===== src/rtl/seven_seg_scan_if.sv =====
// Display-side bus of the 7-segment scanner: BCD digits and enable in,
// shared active-low segment bus and active-low anodes out.
interface seven_seg_scan_if;
    logic       enable;
    logic [3:0] digit1;
    logic [3:0] digit2;
    logic [3:0] digit3;
    logic [3:0] digit4;
    logic [6:0] segments;
    logic [3:0] anodes;

    modport master (
        output enable, digit1, digit2, digit3, digit4,
        input  segments, anodes
    );

    modport slave (
        input  enable, digit1, digit2, digit3, digit4,
        output segments, anodes
    );
endinterface


===== src/rtl/seven_seg_scan.sv =====
// Four-digit time-multiplexed 7-segment driver with dead-time, leading-zero
// blanking and a once-per-frame snapshot of the BCD inputs.
module seven_seg_scan #(
    parameter int CLOCK_DIVIDER      = 50000,
    parameter int DEAD_CYCLES        = 500,
    parameter bit LEADING_ZERO_BLANK = 1'b1
) (
    input logic             clock,
    input logic             reset,
    seven_seg_scan_if.slave bus
);
    localparam int              PW   = (CLOCK_DIVIDER > 1) ? $clog2(CLOCK_DIVIDER) : 1;
    localparam logic [PW-1:0]   LAST = PW'(CLOCK_DIVIDER - 1);
    localparam logic [PW-1:0]   DEAD = PW'(DEAD_CYCLES);

    logic [PW-1:0] prescaler;
    logic [1:0]    index;
    logic [3:0]    shadow [4];
    logic [3:0]    shown  [4];
    logic          tick;
    logic          blank4, blank3, blank2;
    logic [3:0]    anodes_next, anodes_q;
    logic [6:0]    segments_next, segments_q;

    function automatic logic [6:0] decode(input logic [3:0] d);
        case (d)
            4'h0:    decode = 7'h40;
            4'h1:    decode = 7'h79;
            4'h2:    decode = 7'h24;
            4'h3:    decode = 7'h30;
            4'h4:    decode = 7'h19;
            4'h5:    decode = 7'h12;
            4'h6:    decode = 7'h02;
            4'h7:    decode = 7'h78;
            4'h8:    decode = 7'h00;
            4'h9:    decode = 7'h10;
            4'hF:    decode = 7'h7F;
            default: decode = 7'h3F;
        endcase
    endfunction

    assign tick = (prescaler == LAST);

    // NOTE: sequential state uses non-blocking assignments so every register
    // samples the pre-edge values, independent of statement order.
    always_ff @(posedge clock or posedge reset) begin
        if (reset) begin
            prescaler <= '0;
            index     <= '0;
            // NOTE: shadow is only four nibbles and must read as blank straight
            // out of reset, so unlike a true RAM it is reset explicitly.
            for (int i = 0; i < 4; i++) shadow[i] <= 4'hF;
        end else begin
            prescaler <= tick ? '0 : prescaler + 1'b1;
            if (tick) begin
                index <= index + 2'd1;
                if (index == 2'd3) begin
                    shadow[0] <= bus.digit1;
                    shadow[1] <= bus.digit2;
                    shadow[2] <= bus.digit3;
                    shadow[3] <= bus.digit4;
                end
            end
        end
    end

    // A digit counts as blank for the one below it if it was zero-blanked or is 0xF.
    always_comb begin
        // NOTE: every output of a combinational block gets a default first so
        // no path leaves it unassigned and no latch is inferred.
        shown  = shadow;
        blank4 = LEADING_ZERO_BLANK && (shadow[3] == 4'h0);
        blank3 = LEADING_ZERO_BLANK && (shadow[2] == 4'h0) && (blank4 || shadow[3] == 4'hF);
        blank2 = LEADING_ZERO_BLANK && (shadow[1] == 4'h0) && (blank3 || shadow[2] == 4'hF);
        if (blank4) shown[3] = 4'hF;
        if (blank3) shown[2] = 4'hF;
        if (blank2) shown[1] = 4'hF;
    end

    always_comb begin
        segments_next = decode(shown[index]);
        anodes_next   = 4'hF;
        if (bus.enable && (prescaler >= DEAD))
            anodes_next = ~(4'b0001 << index);
    end

    always_ff @(posedge clock or posedge reset) begin
        if (reset) begin
            anodes_q   <= 4'hF;
            segments_q <= 7'h7F;
        end else begin
            anodes_q   <= anodes_next;
            segments_q <= segments_next;
        end
    end

    assign bus.anodes   = anodes_q;
    assign bus.segments = segments_q;
endmodule


===== src/flat_wrapper.sv =====
// flat-port wrapper written by rule: the top's interface ports become plain ports
module seven_seg_scan_flat 
#(
    parameter int CLOCK_DIVIDER      = 50000,
    parameter int DEAD_CYCLES        = 500,
    parameter bit LEADING_ZERO_BLANK = 1'b1
)
  (clock, reset, bus_enable, bus_digit1, bus_digit2, bus_digit3, bus_digit4, bus_segments, bus_anodes);
  seven_seg_scan_if bus_i ();
  input logic clock;
  input logic reset;
  input wire logic [$bits(bus_i.enable)-1:0] bus_enable;
  input wire logic [$bits(bus_i.digit1)-1:0] bus_digit1;
  input wire logic [$bits(bus_i.digit2)-1:0] bus_digit2;
  input wire logic [$bits(bus_i.digit3)-1:0] bus_digit3;
  input wire logic [$bits(bus_i.digit4)-1:0] bus_digit4;
  output wire logic [$bits(bus_i.segments)-1:0] bus_segments;
  output wire logic [$bits(bus_i.anodes)-1:0] bus_anodes;
  assign bus_i.enable = bus_enable;
  assign bus_i.digit1 = bus_digit1;
  assign bus_i.digit2 = bus_digit2;
  assign bus_i.digit3 = bus_digit3;
  assign bus_i.digit4 = bus_digit4;
  assign bus_segments = bus_i.segments;
  assign bus_anodes = bus_i.anodes;
  seven_seg_scan #(.CLOCK_DIVIDER(CLOCK_DIVIDER), .DEAD_CYCLES(DEAD_CYCLES), .LEADING_ZERO_BLANK(LEADING_ZERO_BLANK)) u_core (.clock(clock), .reset(reset), .bus(bus_i));
endmodule

===== config.mk =====
export PLATFORM = ihp-sg13g2
export DESIGN_NAME = seven_seg_scan_flat
export DESIGN_NICKNAME = d
export VERILOG_FILES = /design/src/rtl/seven_seg_scan_if.sv /design/src/rtl/seven_seg_scan.sv /design/src/flat_wrapper.sv
export SDC_FILE = /design/constraint.sdc
export NUM_CORES = 1
export LEC_CHECK = 0
export ABC_AREA = 1
export BUFFER_PORTS_ARGS = -buffer_cell sg13g2_buf_4
export CAP_MARGIN = 25
export CORE_MARGIN = 22
export CORE_UTILIZATION = 61
export DETAILED_ROUTE_END_ITERATION = 8
export MAX_ROUTING_LAYER = Metal4
export PLACE_DENSITY_LB_ADDON = 0.3
export SETUP_SLACK_MARGIN = 0.05
export SYNTH_ARGS = -nofsm -noshare
export SYNTH_HDL_FRONTEND = slang
export SYNTH_SLANG_ARGS = --single-unit
export TNS_END_PERCENT = 1

===== constraint.sdc =====
create_clock -name clock -period 2.15 [get_ports clock]
set_input_delay 0.215 -clock clock [delete_from_list [all_inputs] [get_ports clock]]
set_output_delay 0.215 -clock clock [all_outputs]
set_load 0.05 [all_outputs]

* After elaboration in Yosys (flattened, before gate mapping)
Memories as Yosys holds them, arrays and structs flattened. A register that Yosys moved wholly into a read port is not among the register bits. Cells that the tools add are included.
Storage, ports and cells: register bits after elaboration 38, ROM bits 112, memories 1, output and inout bits 11
Cells by class: bitwise gates (word level) 2, mux-type cells 8, shift operators 1, add/sub/neg operators 2, eq/ne operators 4, reduce and logical (&&, ||, !) cells 9, $lt $le $gt $ge 2
Memory list:
- (name not given) | words 16, width 7, rd ports 1, clocked after memory_dff 1, wr ports 0, line seven_seg_scan.sv:26 | case (d)
Operator list (count):
- $mux W4 | 6
- $add A16 B1 Y16 const B | 1
- $eq A16 B16 Y1 const B | 1
- $ge A16 B9 Y1 const B | 1
- $mux W16 | 1
- $logic_not A4 Y1 | 3
- $bmux W4 S2 | 1
- $eq A4 B4 Y1 const B | 2
- $not A4 Y4 | 1
- $shl A1 B2 Y4 const A | 1
- $ge A3 B3 Y1 const B | 1
- $logic_and A1 B1 Y1 | 3
- $not A2 Y3 | 1
- $add A2 B1 Y2 const B | 1
- $eq A2 B2 Y1 const B | 1
- $logic_or A1 B1 Y1 | 2
- $reduce_and A2 Y1 | 1

* Logic depth before layout (Yosys ltp)
Gate-level depths: netlist of run 1.
depth after elaboration 9, mapped depth 15

* Worst setup path after synthesis of run 1
No wires, ideal clock.
path kind reg2reg, start point register u_core.prescaler[0], end point register u_core.prescaler[15], required time 2.027 ns, arrival 1.136 ns, library setup time 0.123 ns, setup slack 0.891 ns, clock period less this slack 1.259 ns, cell stages (with the launch flop) 12, path through dfrbpq_1 nand3_1 nor2_2 nand2_2 nor2_2 nand2_2 nor2b_2 nand2_2 nor2b_2 nand3_1 o21ai_1 a21oi_1
Between the ends: longest elaborated chain between the ends 2, elaborated cells between the ends (all ways) 3
RTL lines:
- from (decl) | line seven_seg_scan.sv:16 | logic [PW-1:0] prescaler;
- from (signal assigned) | line seven_seg_scan.sv:54 | prescaler <= tick ? '0 : prescaler + 1'b1;
- $add A16 B1 Y16 or $eq A16 B16 Y1 (tied branches) | line seven_seg_scan.sv:54, seven_seg_scan.sv:42
- $mux W16 (*) | line seven_seg_scan.sv:54
Mark *: on every way between the ends. The rest lies on a longest branch, timed or not. A chain may end at the register's enable or synchronous reset.

* Final worst setup path of run 1
start point register u_core.prescaler[0], end point register u_core.shadow[9] (netlist name)
Between the ends: longest elaborated chain between the ends 2
RTL lines:
- $eq A16 B16 Y1 | line seven_seg_scan.sv:42 | assign tick = (prescaler == LAST);
- $reduce_and A2 Y1 (no source line)
- to (decl) | line seven_seg_scan.sv:18 | logic [3:0] shadow [4];
Every way passes these cells.

==> impl_metrics.json, run 1 <==
{
  "drv_fanout": 0,
  "cts_tree": "done",
  "yosysSeqAreaShare_pct": 58.1,
  "wl_metal4_um": 59,
  "rsz0062_at_grt": "false",
  "outcome": "complete, no violations",
  "fin_tns_setup_ns": 0,
  "fin_skew_ns": 0.00475,
  "clock_sinks": 45,
  "dr.first_iter.drc_count": 49,
  "use_metal3_pct": 8.90,
  "hp-start": "bus_digit1[0]",
  "clkPwrFrac_pct": 23.2,
  "antenna_found_initial": 0,
  "grt_pass1_wl_um": 9220,
  "dr_wl_metal3_um": 2570,
  "cts_hold_buf": 0,
  "row_count": 20,
  "critPathMaxFanout": 8,
  "stdcell_count": 282,
  "die_area_mm2": 0.0151,
  "swShare_pct": 13.1,
  "grt_use_total_pct": 7.46,
  "synth_compound_area_share_pct": 9.08,
  "ys_types": 25,
  "critPathLaunch": "u_core.prescaler[0]$_DFF_PP0_",
  "endpoint_kind": "flip-flop",
  "taps": 0,
  "grt_remaining_overflow": 0,
  "initial_core_util_pct": 63.7,
  "nets": 300,
  "period_share_pct": 73.7,
  "setup_viol": 0,
  "synthXorXnorAreaFrac_pct": 3.83,
  "vias": 1547,
  "rr_worst_depth": 10,
  "syn_inst": 234,
  "first_pass_iters": 4,
  "tightest_slew_ns": 0.227,
  "die_x_um": 123,
  "wl_um": 5440,
  "die_height_um": 123,
  "placed_cells": 270,
  "fmax_mhz": 631,
  "grt_pass1_vias": 1611,
  "syn2layout_area_growth_pct": 16.2,
  "slowest_stage": "dfrbpq_1",
  "metal4_usage_pct": 0,
  "cts_buffers": 9,
  "totalPowerFinal_w": 0.00142,
  "arrival_ns": 1.68,
  "mappedNetlistArea_mm2": 0.00379,
  "grt_max_degree": 9,
  "synth_comb_area_leader": "simple AND/OR/NAND/NOR gates",
  "period_needed_ns": 1.58,
  "slew_headroom_pct": 90.9,
  "htree_levels": 3,
  "required_ns": 2.24,
  "reg2reg_to": "u_core.shadow[9]$_DFFE_PP1P_",
  "portBuffers": 29,
  "cp_slowest_stage_delay_ns": 0.23,
  "ioPinCount": 30,
  "insertedDiodeCount": 0,
  "power_frac_seq_pct": 74.7,
  "clockRootBuffer": "buf_4",
  "synth_top_area_cell": "dfrbpq_1",
  "core_mm2": 0.00595,
  "min_path_cells": 2,
  "crit_chain": "nand3_1 -> nor2_2 -> inv_1 -> nor2_1 -> nand2_2 -> inv_2 -> nand2_1 -> buf_1 -> buf_1 -> o21ai_1",
  "use_metal2_pct": 13.0,
  "path_clk_slew_ns": 0.04,
  "routabilityCongestion": 0.621,
  "holdCritPathClass": "in -> reg",
  "peakVddDrop_mv": 2.92,
  "comb_power_share_pct": 2.1,
  "syn_area_per_cell_um2": 16.2,
  "synth_nets": 253,
  "slew_violations": 0,
  "power.density_mw_per_mm2": 323,
  "drc": 0,
  "hold_viol_final": 0,
  "cap_violations": 0,
  "clock_latency_ns": 0.23,
  "vias_per_cell": 5.49,
  "power.static_leakage_nw": 126,
  "drive_above_1_share_pct": 18.1,
  "synth-simple-area-share_pct": 23.4,
  "ys_top_cells_by_area": "dfrbpq_1 58%, nand2_1 8.6%, inv_1 4.7%",
  "p_sw_w": 0.000186,
  "drt-metal2-wl_um": 2810,
  "dp_hpwl_um": 4260,
  "cts.path.max_buffers": 2,
  "ctsResizeCount": 0,
  "holdPathEnd": "u_core.shadow[12]$_DFFE_PP1P_",
  "synth_top_cell_area_share_pct": 58.1,
  "regToRegStartpoint": "u_core.prescaler[0]$_DFF_PP0_",
  "top_usage_layer": "Metal2",
  "crit_path_frequent_cell": "buf_1",
  "ant_nets": 0,
  "internal_power_w": 0.00124,
  "start_kind": "flip-flop",
  "cts_setup_buffers": 0,
  "ff2ff_setup_slack_ns": 0.57,
  "ys_warn_count": 1,
  "post_drt_wl_per_cell_um": 19.3,
  "critPathKind": "reg -> reg",
  "synthMuxAreaShare_pct": 0,
  "ys_ff_latch": 45
}
-- worst max-delay path, delay by kind of cell, from the launching register on --
kind,cells,cell delay (ns)
flip-flops,1,0.23
AO/OA/AOI/OAI,1,0.10
buffers and inverters,4,0.47
AND/OR/NAND/NOR,5,0.66
-- stage by stage --
stage / util [%] / worst slack, ns / hold slack (ns) / cell area, um^2
after floorplan: - / 0.891 / 0.259 / 3790
after global placement: 71.6 / 0.686 / 0.272 / 4260
after detailed placement: 71.6 / 0.587 / 0.277 / 4260
after CTS: 74.1 / 0.569 / 0.128 / 4410
after global routing: 74.1 / 0.360 / 0.107 / 4410
final: 74.1 / 0.566 / 0.135 / 4410
-- metal layers --
layer | vias up | part of all wire (%)
Metal2 | 660 | 52
Metal4 | 0 | 1.1
Metal3 | 11 | 47
Metal1 | 876 | -
Metal5 | - | 0
-- power by group through the flow --
stage / Sequential [W] / Combinational (W) / Clock (W)
global route: 0.00106 / 0.0000326 / 0.000373
finish: 0.00106 / 0.0000301 / 0.000330
floorplan: 0.00108 / 0.00000778 / 0
detailed placement: 0.00107 / 0.0000303 / 0
global placement: 0.00107 / 0.0000299 / 0
CTS: 0.00106 / 0.0000306 / 0.000342
-- flip-flops by register name, summed over array words and instances, names as in the netlist --
| name | count |
|---|---|
| u_core.shadow | 16 |
| u_core.prescaler | 16 |
| u_core.bus.segments | 7 |
| u_core.bus.anodes | 4 |
| u_core.index | 2 |
-- how the worst max path moves through the flow --
stage                                endpoint  slack (ns)
2_1_floorplan  u_core.prescaler[15]$_DFF_PP0_        0.89
3_3_place_gp    u_core.shadow[10]$_DFFE_PP1P_        0.69
3_5_place_dp     u_core.shadow[9]$_DFFE_PP1P_        0.59
4_1_cts          u_core.shadow[9]$_DFFE_PP1P_        0.57
5_1_grt          u_core.shadow[9]$_DFFE_PP1P_        0.36
6_report         u_core.shadow[9]$_DFFE_PP1P_        0.57
-- layout make-up --
| cell class | count | area, um^2 |
|---|---|---|
| Inverter | 34 | 187 |
| Multi-Input combinational cell | 152 | 1380 |
| Sequential cell | 45 | 2200 |
| Clock buffer | 9 | 131 |
| Fill cell | 265 | 1540 |
| Timing Repair Buffer | 39 | 494 |
| Clock inverter | 3 | 16.3 |
-- logic make-up (layout without fill, tap and decap cells) --
logic type	after synthesis	count (layout)
simple gates	105	105
flops	45	45
compound gates	37	37
buf+inv	37	85
xor+xnor	10	10
-- synth_stat cells --
cell	instances
a21o_1	1
nor3_2	2
inv_2	1
nor4_1	1
nand3_1	5
inv_1	33
nand2_2	6
nand2_1	45
nor3_1	8
buf_1	1
o21ai_1	19
nand2b_1	3
a21oi_1	14
nor2b_2	2
xnor2_1	7
buf_2	2
nor2_2	2
nor2b_1	7
xor2_1	3
nand4_1	2
or4_1	1
a22oi_1	3
dfrbpq_1	45
and4_1	1
nor2_1	20
-- placed cells by master, fill, tap and decap left out, drive strengths merged --
master / netlist / routed
nor2b: 9 / 9
inv: 34 / 37
nand4: 2 / 2
and4: 1 / 1
nand2b: 3 / 3
a22oi: 3 / 3
buf: 3 / 48
xnor2: 7 / 7
or4: 1 / 1
nor2: 22 / 22
a21oi: 14 / 14
o21ai: 19 / 19
dfrbpq: 45 / 45
a21o: 1 / 1
nor4: 1 / 1
nor3: 10 / 10
nand3: 5 / 5
nand2: 51 / 51
xor2: 3 / 3
Note: power is estimated with default switching activity, not from simulation.
==> run 2: changes to the inputs <==
--- a/config.mk
+++ b/config.mk
@@ -5,11 +5,11 @@
 export SDC_FILE = /design/constraint.sdc
 export NUM_CORES = 1
 export LEC_CHECK = 0
-export ABC_AREA = 1
+export ABC_AREA = 0
 export BUFFER_PORTS_ARGS = -buffer_cell sg13g2_buf_4
 export CAP_MARGIN = 25
 export CORE_MARGIN = 22
-export CORE_UTILIZATION = 61
+export CORE_UTILIZATION = 51
 export DETAILED_ROUTE_END_ITERATION = 8
 export MAX_ROUTING_LAYER = Metal4
 export PLACE_DENSITY_LB_ADDON = 0.3
==> constraint.sdc (replaced) <==
create_clock -name clock -period 1.3 [get_ports clock]
set_input_delay 0.13 -clock clock [delete_from_list [all_inputs] [get_ports clock]]
set_output_delay 0.13 -clock clock [all_outputs]
set_load 0.05 [all_outputs]
==> run 2 against run 1 <==
The run now ends with setup timing unresolved. Maximum frequency is 21% higher. Global-route usage is 0.67 points lower. Core utilization is 12 points lower. First-iteration DRC count is 37% higher. Power is 66% higher. Wire length is 11% higher. Area after synthesis is 3.4% higher. Synthesized cell count is 2.6% lower. Final cell count is 4.6% higher. Combinational power is 72% higher. Worst hold slack worse by 0.085 ns. Critical path type unchanged.
==> impl_metrics.json, run 2 <==
{
  "utilization_pct": 62.3,
  "ys_types": 28,
  "synth_compound_area_share_pct": 10.9,
  "insertedDiodeCount": 0,
  "grt_use_total_pct": 6.80,
  "holdCritPathClass": "in -> reg",
  "path_clk_slew_ns": 0.04,
  "grt_pass1_vias": 1665,
  "wl_um": 6030,
  "die_area_mm2": 0.0173,
  "clkPwrFrac_pct": 23.3,
  "synthMuxAreaShare_pct": 0,
  "core_mm2": 0.00760,
  "required_ns": 1.41,
  "drive_above_1_share_pct": 19.3,
  "power_frac_seq_pct": 74.5,
  "fill_cells": 405,
  "totalPowerFinal_w": 0.00236,
  "mappedNetlistArea_mm2": 0.00392,
  "cts_buffers": 9,
  "clockRootBuffer": "buf_4",
  "drt-metal2-wl_um": 3140,
  "drv_fanout": 0,
  "start_kind": "flip-flop",
  "ys.flop_type": "dfrbpq_1",
  "peakVddDrop_mv": 2.89,
  "crit_chain": "or4_1 -> a21o_1 -> a221oi_1 -> nand2b_2 -> or3_1 -> and4_1",
  "hold_viol_final": 0,
  "die_height_um": 132,
  "dr_wl_metal3_um": 2750,
  "synth_top_area_cell": "dfrbpq_1",
  "cts_hold_buf": 0,
  "arrival_ns": 1.41,
  "endpoint_kind": "flip-flop",
  "synthXorXnorAreaFrac_pct": 5.92,
  "cts.path.max_buffers": 2,
  "dr.first_iter.drc_count": 67,
  "antenna_found_initial": 0,
  "ys_ff_latch": 45,
  "seqCellArea_mm2": 0.00222,
  "post_drt_wl_per_cell_um": 20.4,
  "tightest_slew_ns": 0.231,
  "vias_per_cell": 5.77,
  "setup_slack_ns": -0.00842,
  "slowest_stage": "or4_1",
  "critPathMaxFanout": 4,
  "rsz0062_at_grt": "true",
  "critPathKind": "reg -> reg",
  "synth_top_cell_area_share_pct": 56.2,
  "portBuffers": 29,
  "ioPinCount": 30,
  "p_sw_w": 0.000311,
  "routabilityCongestion": 0.626,
  "multiInputGateArea_mm2": 0.00157,
  "cp_slowest_stage_delay_ns": 0.24,
  "syn_inst": 228,
  "row_count": 23,
  "power.static_leakage_nw": 207,
  "period_needed_ns": 1.31,
  "ant_nets": 0,
  "slew_violations": 0,
  "final_common_cell": "buf_4",
  "synth_comb_area_leader": "simple AND/OR/NAND/NOR gates",
  "yosysSeqAreaShare_pct": 56.2,
  "dpl-instance-area_mm2": 0.00449,
  "violations": "setup timing",
  "drc": 0,
  "grt_pass1_wl_um": 9510,
  "internal_power_w": 0.00205,
  "htree_levels": 3,
  "comb_power_share_pct": 2.2,
  "syn_area_per_cell_um2": 17.2,
  "fin_skew_ns": 0.00609,
  "whs_ns": 0.0500,
  "ys_warn_count": 1,
  "power.density_mw_per_mm2": 499,
  "swShare_pct": 13.2,
  "clock_sinks": 45,
  "ys_top_cells_by_area": "dfrbpq_1 56%, nand2_1 5.6%, o21ai_1 5.3%",
  "cts_tree": "done",
  "synth-simple-area-share_pct": 22.4,
  "fmax_mhz": 764,
  "synth_nets": 247,
  "slew_headroom_pct": 90.8,
  "die_x_um": 132,
  "crit_family": "simple AND/OR/NAND/NOR gates",
  "clock_latency_ns": 0.23,
  "first_pass_iters": 4,
  "layout_common_cells": "41 x buf_4, 39 x dfrbpq_1, 30 x nand2_1",
  "cap_violations": 0,
  "grt_max_degree": 9,
  "synth_common_cells": "45 x dfrbpq_1, 30 x nand2_1, 23 x o21ai_1, 18 x inv_1, 15 x nand3_1",
  "yosys.cell_count.top_type": "dfrbpq_1",
  "outcome": "complete, but fails checks",
  "wl_metal4_um": 145,
  "vias": 1702,
  "dp_hpwl_um": 4610,
  "critPathBufInv": 0,
  "period_share_pct": 101,
  "taps": 0,
  "grt_remaining_overflow": 0,
  "setup_viol": 1,
  "syn2layout_area_growth_pct": 20.6,
  "nets": 313,
  "initial_core_util_pct": 51.6,
  "stdcell_area_mm2": 0.00473
}
-- run 2: cell count changes in the layout (fill, tap and decap cells not counted), moves of 6 or more --
| cell | previous run | this run |
|---|---|---|
| nor2_1 | 20 | 10 |
| buf_1 | 10 | 28 |
| inv_1 | 36 | 21 |
| xnor2_1 | 7 | 13 |
| dfrbpq_1 | 45 | 39 |
| dfrbpq_2 | 0 | 6 |
| nand3_1 | 5 | 15 |
| and2_1 | 0 | 9 |
| nand2_2 | 6 | 0 |
| nand2_1 | 45 | 30 |
-- run 2: final timing paths --
| check | end | slack [ns] | cells after the start | startpoint |
|---|---|---|---|---|
| hold / removal | u_core.shadow[1]$_DFFE_PP1P_ | 0.05 | 2 | bus_digit4[1] |
| min in group asynchronous | u_core.prescaler[3]$_DFF_PP0_ | 0.14 | 2 | reset |
| setup reg to reg | u_core.bus.segments[3]$_DFF_PP1_ | -0.008 | 6 | u_core.shadow[0]$_DFFE_PP1P_ |
| setup / recovery | u_core.bus.segments[3]$_DFF_PP1_ | -0.008 | 6 | u_core.shadow[0]$_DFFE_PP1P_ |
| max in group asynchronous | u_core.shadow[15]$_DFFE_PP1P_ | 0.67 | 4 | reset |
| hold reg to reg | u_core.shadow[12]$_DFFE_PP1P_ | 0.29 | 2 | u_core.shadow[12]$_DFFE_PP1P_ |
-- run 2: repair_timing --
item                       4_1_cts  5_1_grt
setup buffers                    0        5
gates resized for setup          2       12
pin swaps                        0       13
setup endpoints to repair       21       26
-- run 2: cells by family (layout without fill, tap and decap cells) --
group           Yosys count  after routing
simple gates             97             97
flops                    45             45
compound gates           43             43
xor+xnor                 16             16
buf+inv                  27             94
-- run 2: layout make-up --
type	count	area share [%]
sequential	45	46.8
multi-input combinational	156	33.1
timing repair buffer	64	14.9
clock buffer	9	2.76
inverter	18	2.07
clock inverter	3	0.345
-- run 2: power by group through the flow --
stage	clock, W	sequential [W]	combinational, W
2_1_floorplan	0	0.00178	0.0000128
3_5_place_dp	0	0.00178	0.0000522
3_3_place_gp	0	0.00178	0.0000516
4_1_cts	0.000571	0.00176	0.0000525
5_1_grt	0.000612	0.00176	0.0000554
6_report	0.000550	0.00176	0.0000519
-- run 2: metrics by stage --
| stage | TNS (ns) | instances | worst slack (ns) |
|---|---|---|---|
| 3_3_place_gp | 0 | 278 | 0.0526 |
| 3_5_place_dp | 0 | 278 | 0.00816 |
| 4_1_cts | 0 | 290 | 0.00806 |
| 5_1_grt | -0.364 | 295 | -0.0847 |
| 2_1_floorplan | 0 | 228 | 0.0736 |
| 6_report | -0.00842 | 295 | -0.00842 |
-- run 2: per-layer routing --
| layer | GRT usage (%) | part of all wire, % | vias to the layer above |
|---|---|---|---|
| Metal3 | 7.75 | 46 | 20 |
| Metal1 | - | - | 948 |
| Metal4 | 0 | 2.4 | 0 |
| Metal5 | - | 0 | - |
| Metal2 | 12.3 | 52 | 734 |
==> run 3: changes to the inputs <==
--- a/config.mk
+++ b/config.mk
@@ -11,6 +11,7 @@
 export CORE_MARGIN = 22
 export CORE_UTILIZATION = 51
 export DETAILED_ROUTE_END_ITERATION = 8
+export GPL_TIMING_DRIVEN = 0
 export MAX_ROUTING_LAYER = Metal4
 export PLACE_DENSITY_LB_ADDON = 0.3
 export SETUP_SLACK_MARGIN = 0.05
==> constraint.sdc (replaced) <==
create_clock -name clock -period 1.2 [get_ports clock]
set_input_delay 0.12 -clock clock [delete_from_list [all_inputs] [get_ports clock]]
set_output_delay 0.12 -clock clock [all_outputs]
set_load 0.05 [all_outputs]
==> run 3 against run 2 <==
First-iteration DRC count shrank 10%. Final cell count grew 2.4%. Flip-flop and latch count is the same. Highest routed layer unchanged. Clock skew rose by 0.00065 ns. Worst hold slack worse by 0.015 ns. The run still ends with setup timing unresolved.
==> impl_metrics.json, run 3 (synthesis results as in run 2) <==
{
  "ioPinCount": 30,
  "syn2layout_area_growth_pct": 24.4,
  "dp_hpwl_um": 4800,
  "path_clk_slew_ns": 0.05,
  "reg2reg_to": "u_core.bus.segments[3]$_DFF_PP1_",
  "stdcell_area_mm2": 0.00488,
  "ff2ff_setup_slack_ns": -0.16,
  "die_height_um": 132,
  "portBuffers": 29,
  "fin_skew_ns": 0.00674,
  "htree_levels": 3,
  "cp_slowest_stage_delay_ns": 0.22,
  "clkPwrFrac_pct": 24.8,
  "violations": "setup timing",
  "vias": 1757,
  "endpoint_kind": "flip-flop",
  "final_common_cell": "buf_4",
  "vias_per_cell": 5.82,
  "outcome": "complete, but fails checks",
  "drc": 0,
  "period_needed_ns": 1.36,
  "power_frac_seq_pct": 73.0,
  "grt_max_degree": 9,
  "required_ns": 1.32,
  "die_x_um": 132,
  "regToRegStartpoint": "u_core.shadow[0]$_DFFE_PP1P_",
  "holdCritPathClass": "in -> reg",
  "critPathMaxFanout": 7,
  "row_count": 23,
  "critPathLaunch": "u_core.shadow[0]$_DFFE_PP1P_",
  "dr.first_iter.drc_count": 60,
  "hold_viol_final": 0,
  "p_sw_w": 0.000355,
  "hp-start": "bus_digit1[3]",
  "min_path_cells": 2,
  "ant_nets": 0,
  "grt_remaining_overflow": 0,
  "grt_pass1_wl_um": 10700,
  "antenna_found_initial": 0,
  "wl_um": 6730,
  "cts.path.max_buffers": 2,
  "internal_power_w": 0.00226,
  "cap_violations": 0,
  "slew_violations": 0,
  "taps": 0,
  "layout_common_cells": "39 x buf_4, 33 x dfrbpq_1, 28 x nand2_1",
  "tightest_slew_ns": 0.255,
  "rr_worst_depth": 7,
  "grt_use_total_pct": 7.60,
  "seqCellArea_mm2": 0.00223,
  "drv_fanout": 0,
  "comb_power_share_pct": 2.2,
  "routabilityCongestion": 0.611,
  "critPathKind": "reg -> reg",
  "fill_cells": 374,
  "nets": 316,
  "post_drt_wl_per_cell_um": 22.3,
  "core_mm2": 0.00760,
  "power.density_mw_per_mm2": 535,
  "slowest_stage": "dfrbpq_2",
  "cts_tree": "done",
  "setup_slack_ns": -0.164,
  "insertedDiodeCount": 0,
  "peakVddDrop_mv": 4.76,
  "holdPathEnd": "u_core.shadow[15]$_DFFE_PP1P_",
  "grt_pass1_vias": 1825,
  "arrival_ns": 1.48,
  "setup_viol": 21,
  "start_kind": "flip-flop",
  "crit_chain": "nand4_1 -> a21o_1 -> a221oi_1 -> a21o_1 -> buf_8 -> nand4_1 -> and4_1",
  "cts_hold_buf": 0,
  "die_area_mm2": 0.0173,
  "first_pass_iters": 4,
  "swShare_pct": 13.6,
  "whs_ns": 0.0351,
  "clock_sinks": 45,
  "clockRootBuffer": "buf_4",
  "period_share_pct": 114,
  "cts_buffers": 9,
  "rsz0062_at_grt": "true",
  "stdcell_count": 302,
  "dpl-instance-area_mm2": 0.00444,
  "multiInputGateArea_mm2": 0.00157,
  "clock_latency_ns": 0.23,
  "slew_headroom_pct": 89.8,
  "placed_cells": 268,
  "fmax_mhz": 733,
  "initial_core_util_pct": 51.6,
  "drive_above_1_share_pct": 24.8,
  "power.static_leakage_nw": 206
}
==> run 3: changes by cell type in the layout (fill, tap and decap cells not counted), moves of 2 or more <==
cell and delta:
nand2_1 -2, dfrbpq_1 -6, buf_1 -2, buf_8 +5, dfrbpq_2 +6, buf_2 +6, nand2_2 +2, buf_4 -2
==> run 3: layer usage <==
layer | vias up | wire length (um) | global-route usage (%)
Metal1 | 953 | - | -
Metal2 | 784 | 3690 | 14.1
Metal3 | 20 | 2930 | 8.42
Metal4 | 0 | 109 | 0
Metal5 | - | 0 | -
==> run 3: final cells by class <==
class	instances	area share (%)
Clock buffer	13	3.27
Buffer	9	1.97
Clock inverter	3	0.335
Inverter	18	2.04
Timing Repair Buffer	58	14.5
Sequential cell	45	45.6
Multi-Input combinational cell	156	32.3
==> run 3: repair_timing <==
| action | 4_1_cts | 5_1_grt |
|---|---|---|
| pin swaps | 14 | 8 |
| resized for setup | 30 | 4 |
| setup buffers | 18 | 0 |
| setup endpoints to repair | 32 | 29 |
| cloned | 0 | 0 |
==> run 3: per-stage QoR <==
step	utilization, %	setup slack [ns]	setup TNS, ns	total power [W]
2_1_floorplan	-	-0.00937	-0.0141	0.00194
3_3_place_gp	57.4	-0.266	-14.17	0.00198
3_5_place_dp	58.4	-0.305	-5.37	0.00198
4_1_cts	64.1	-0.0653	-0.925	0.00263
5_1_grt	64.3	-0.213	-3.32	0.00268
6_report	64.3	-0.164	-1.14	0.00261
==> run 3: worst max-delay path by stage <==
| stage | endpoint | slack (ns) | depth (start not counted) |
|---|---|---|---|
| finish | u_core.bus.segments[3]$_DFF_PP1_ | -0.16 | 7 |
| global placement | u_core.shadow[8]$_DFFE_PP1P_ | -0.27 | 2 |
| detailed placement | u_core.shadow[12]$_DFFE_PP1P_ | -0.30 | 7 |
| CTS | u_core.bus.segments[3]$_DFF_PP1_ | -0.07 | 7 |
| floorplan | u_core.bus.segments[3]$_DFF_PP1_ | -0.009 | 7 |
| global route | u_core.bus.segments[3]$_DFF_PP1_ | -0.21 | 7 |
==> run 3: worst max-delay path: cells and delay by family, from the launching register on <==
| family | cells | cell delay (ns) |
|---|---|---|
| AND/OR/NAND/NOR | 3 | 0.48 |
| buffers and inverters | 1 | 0.08 |
| flip-flops | 1 | 0.22 |
| AO/OA/AOI/OAI | 3 | 0.47 |
==> run 3: power by group through the flow <==
stage	Clock (W)	Combinational [W]	Sequential, W
after floorplan	0	0.0000139	0.00193
after global placement	0	0.0000506	0.00193
after detailed placement	0	0.0000573	0.00193
after CTS	0.000671	0.0000576	0.00190
after global routing	0.000716	0.0000609	0.00190
final	0.000648	0.0000572	0.00191
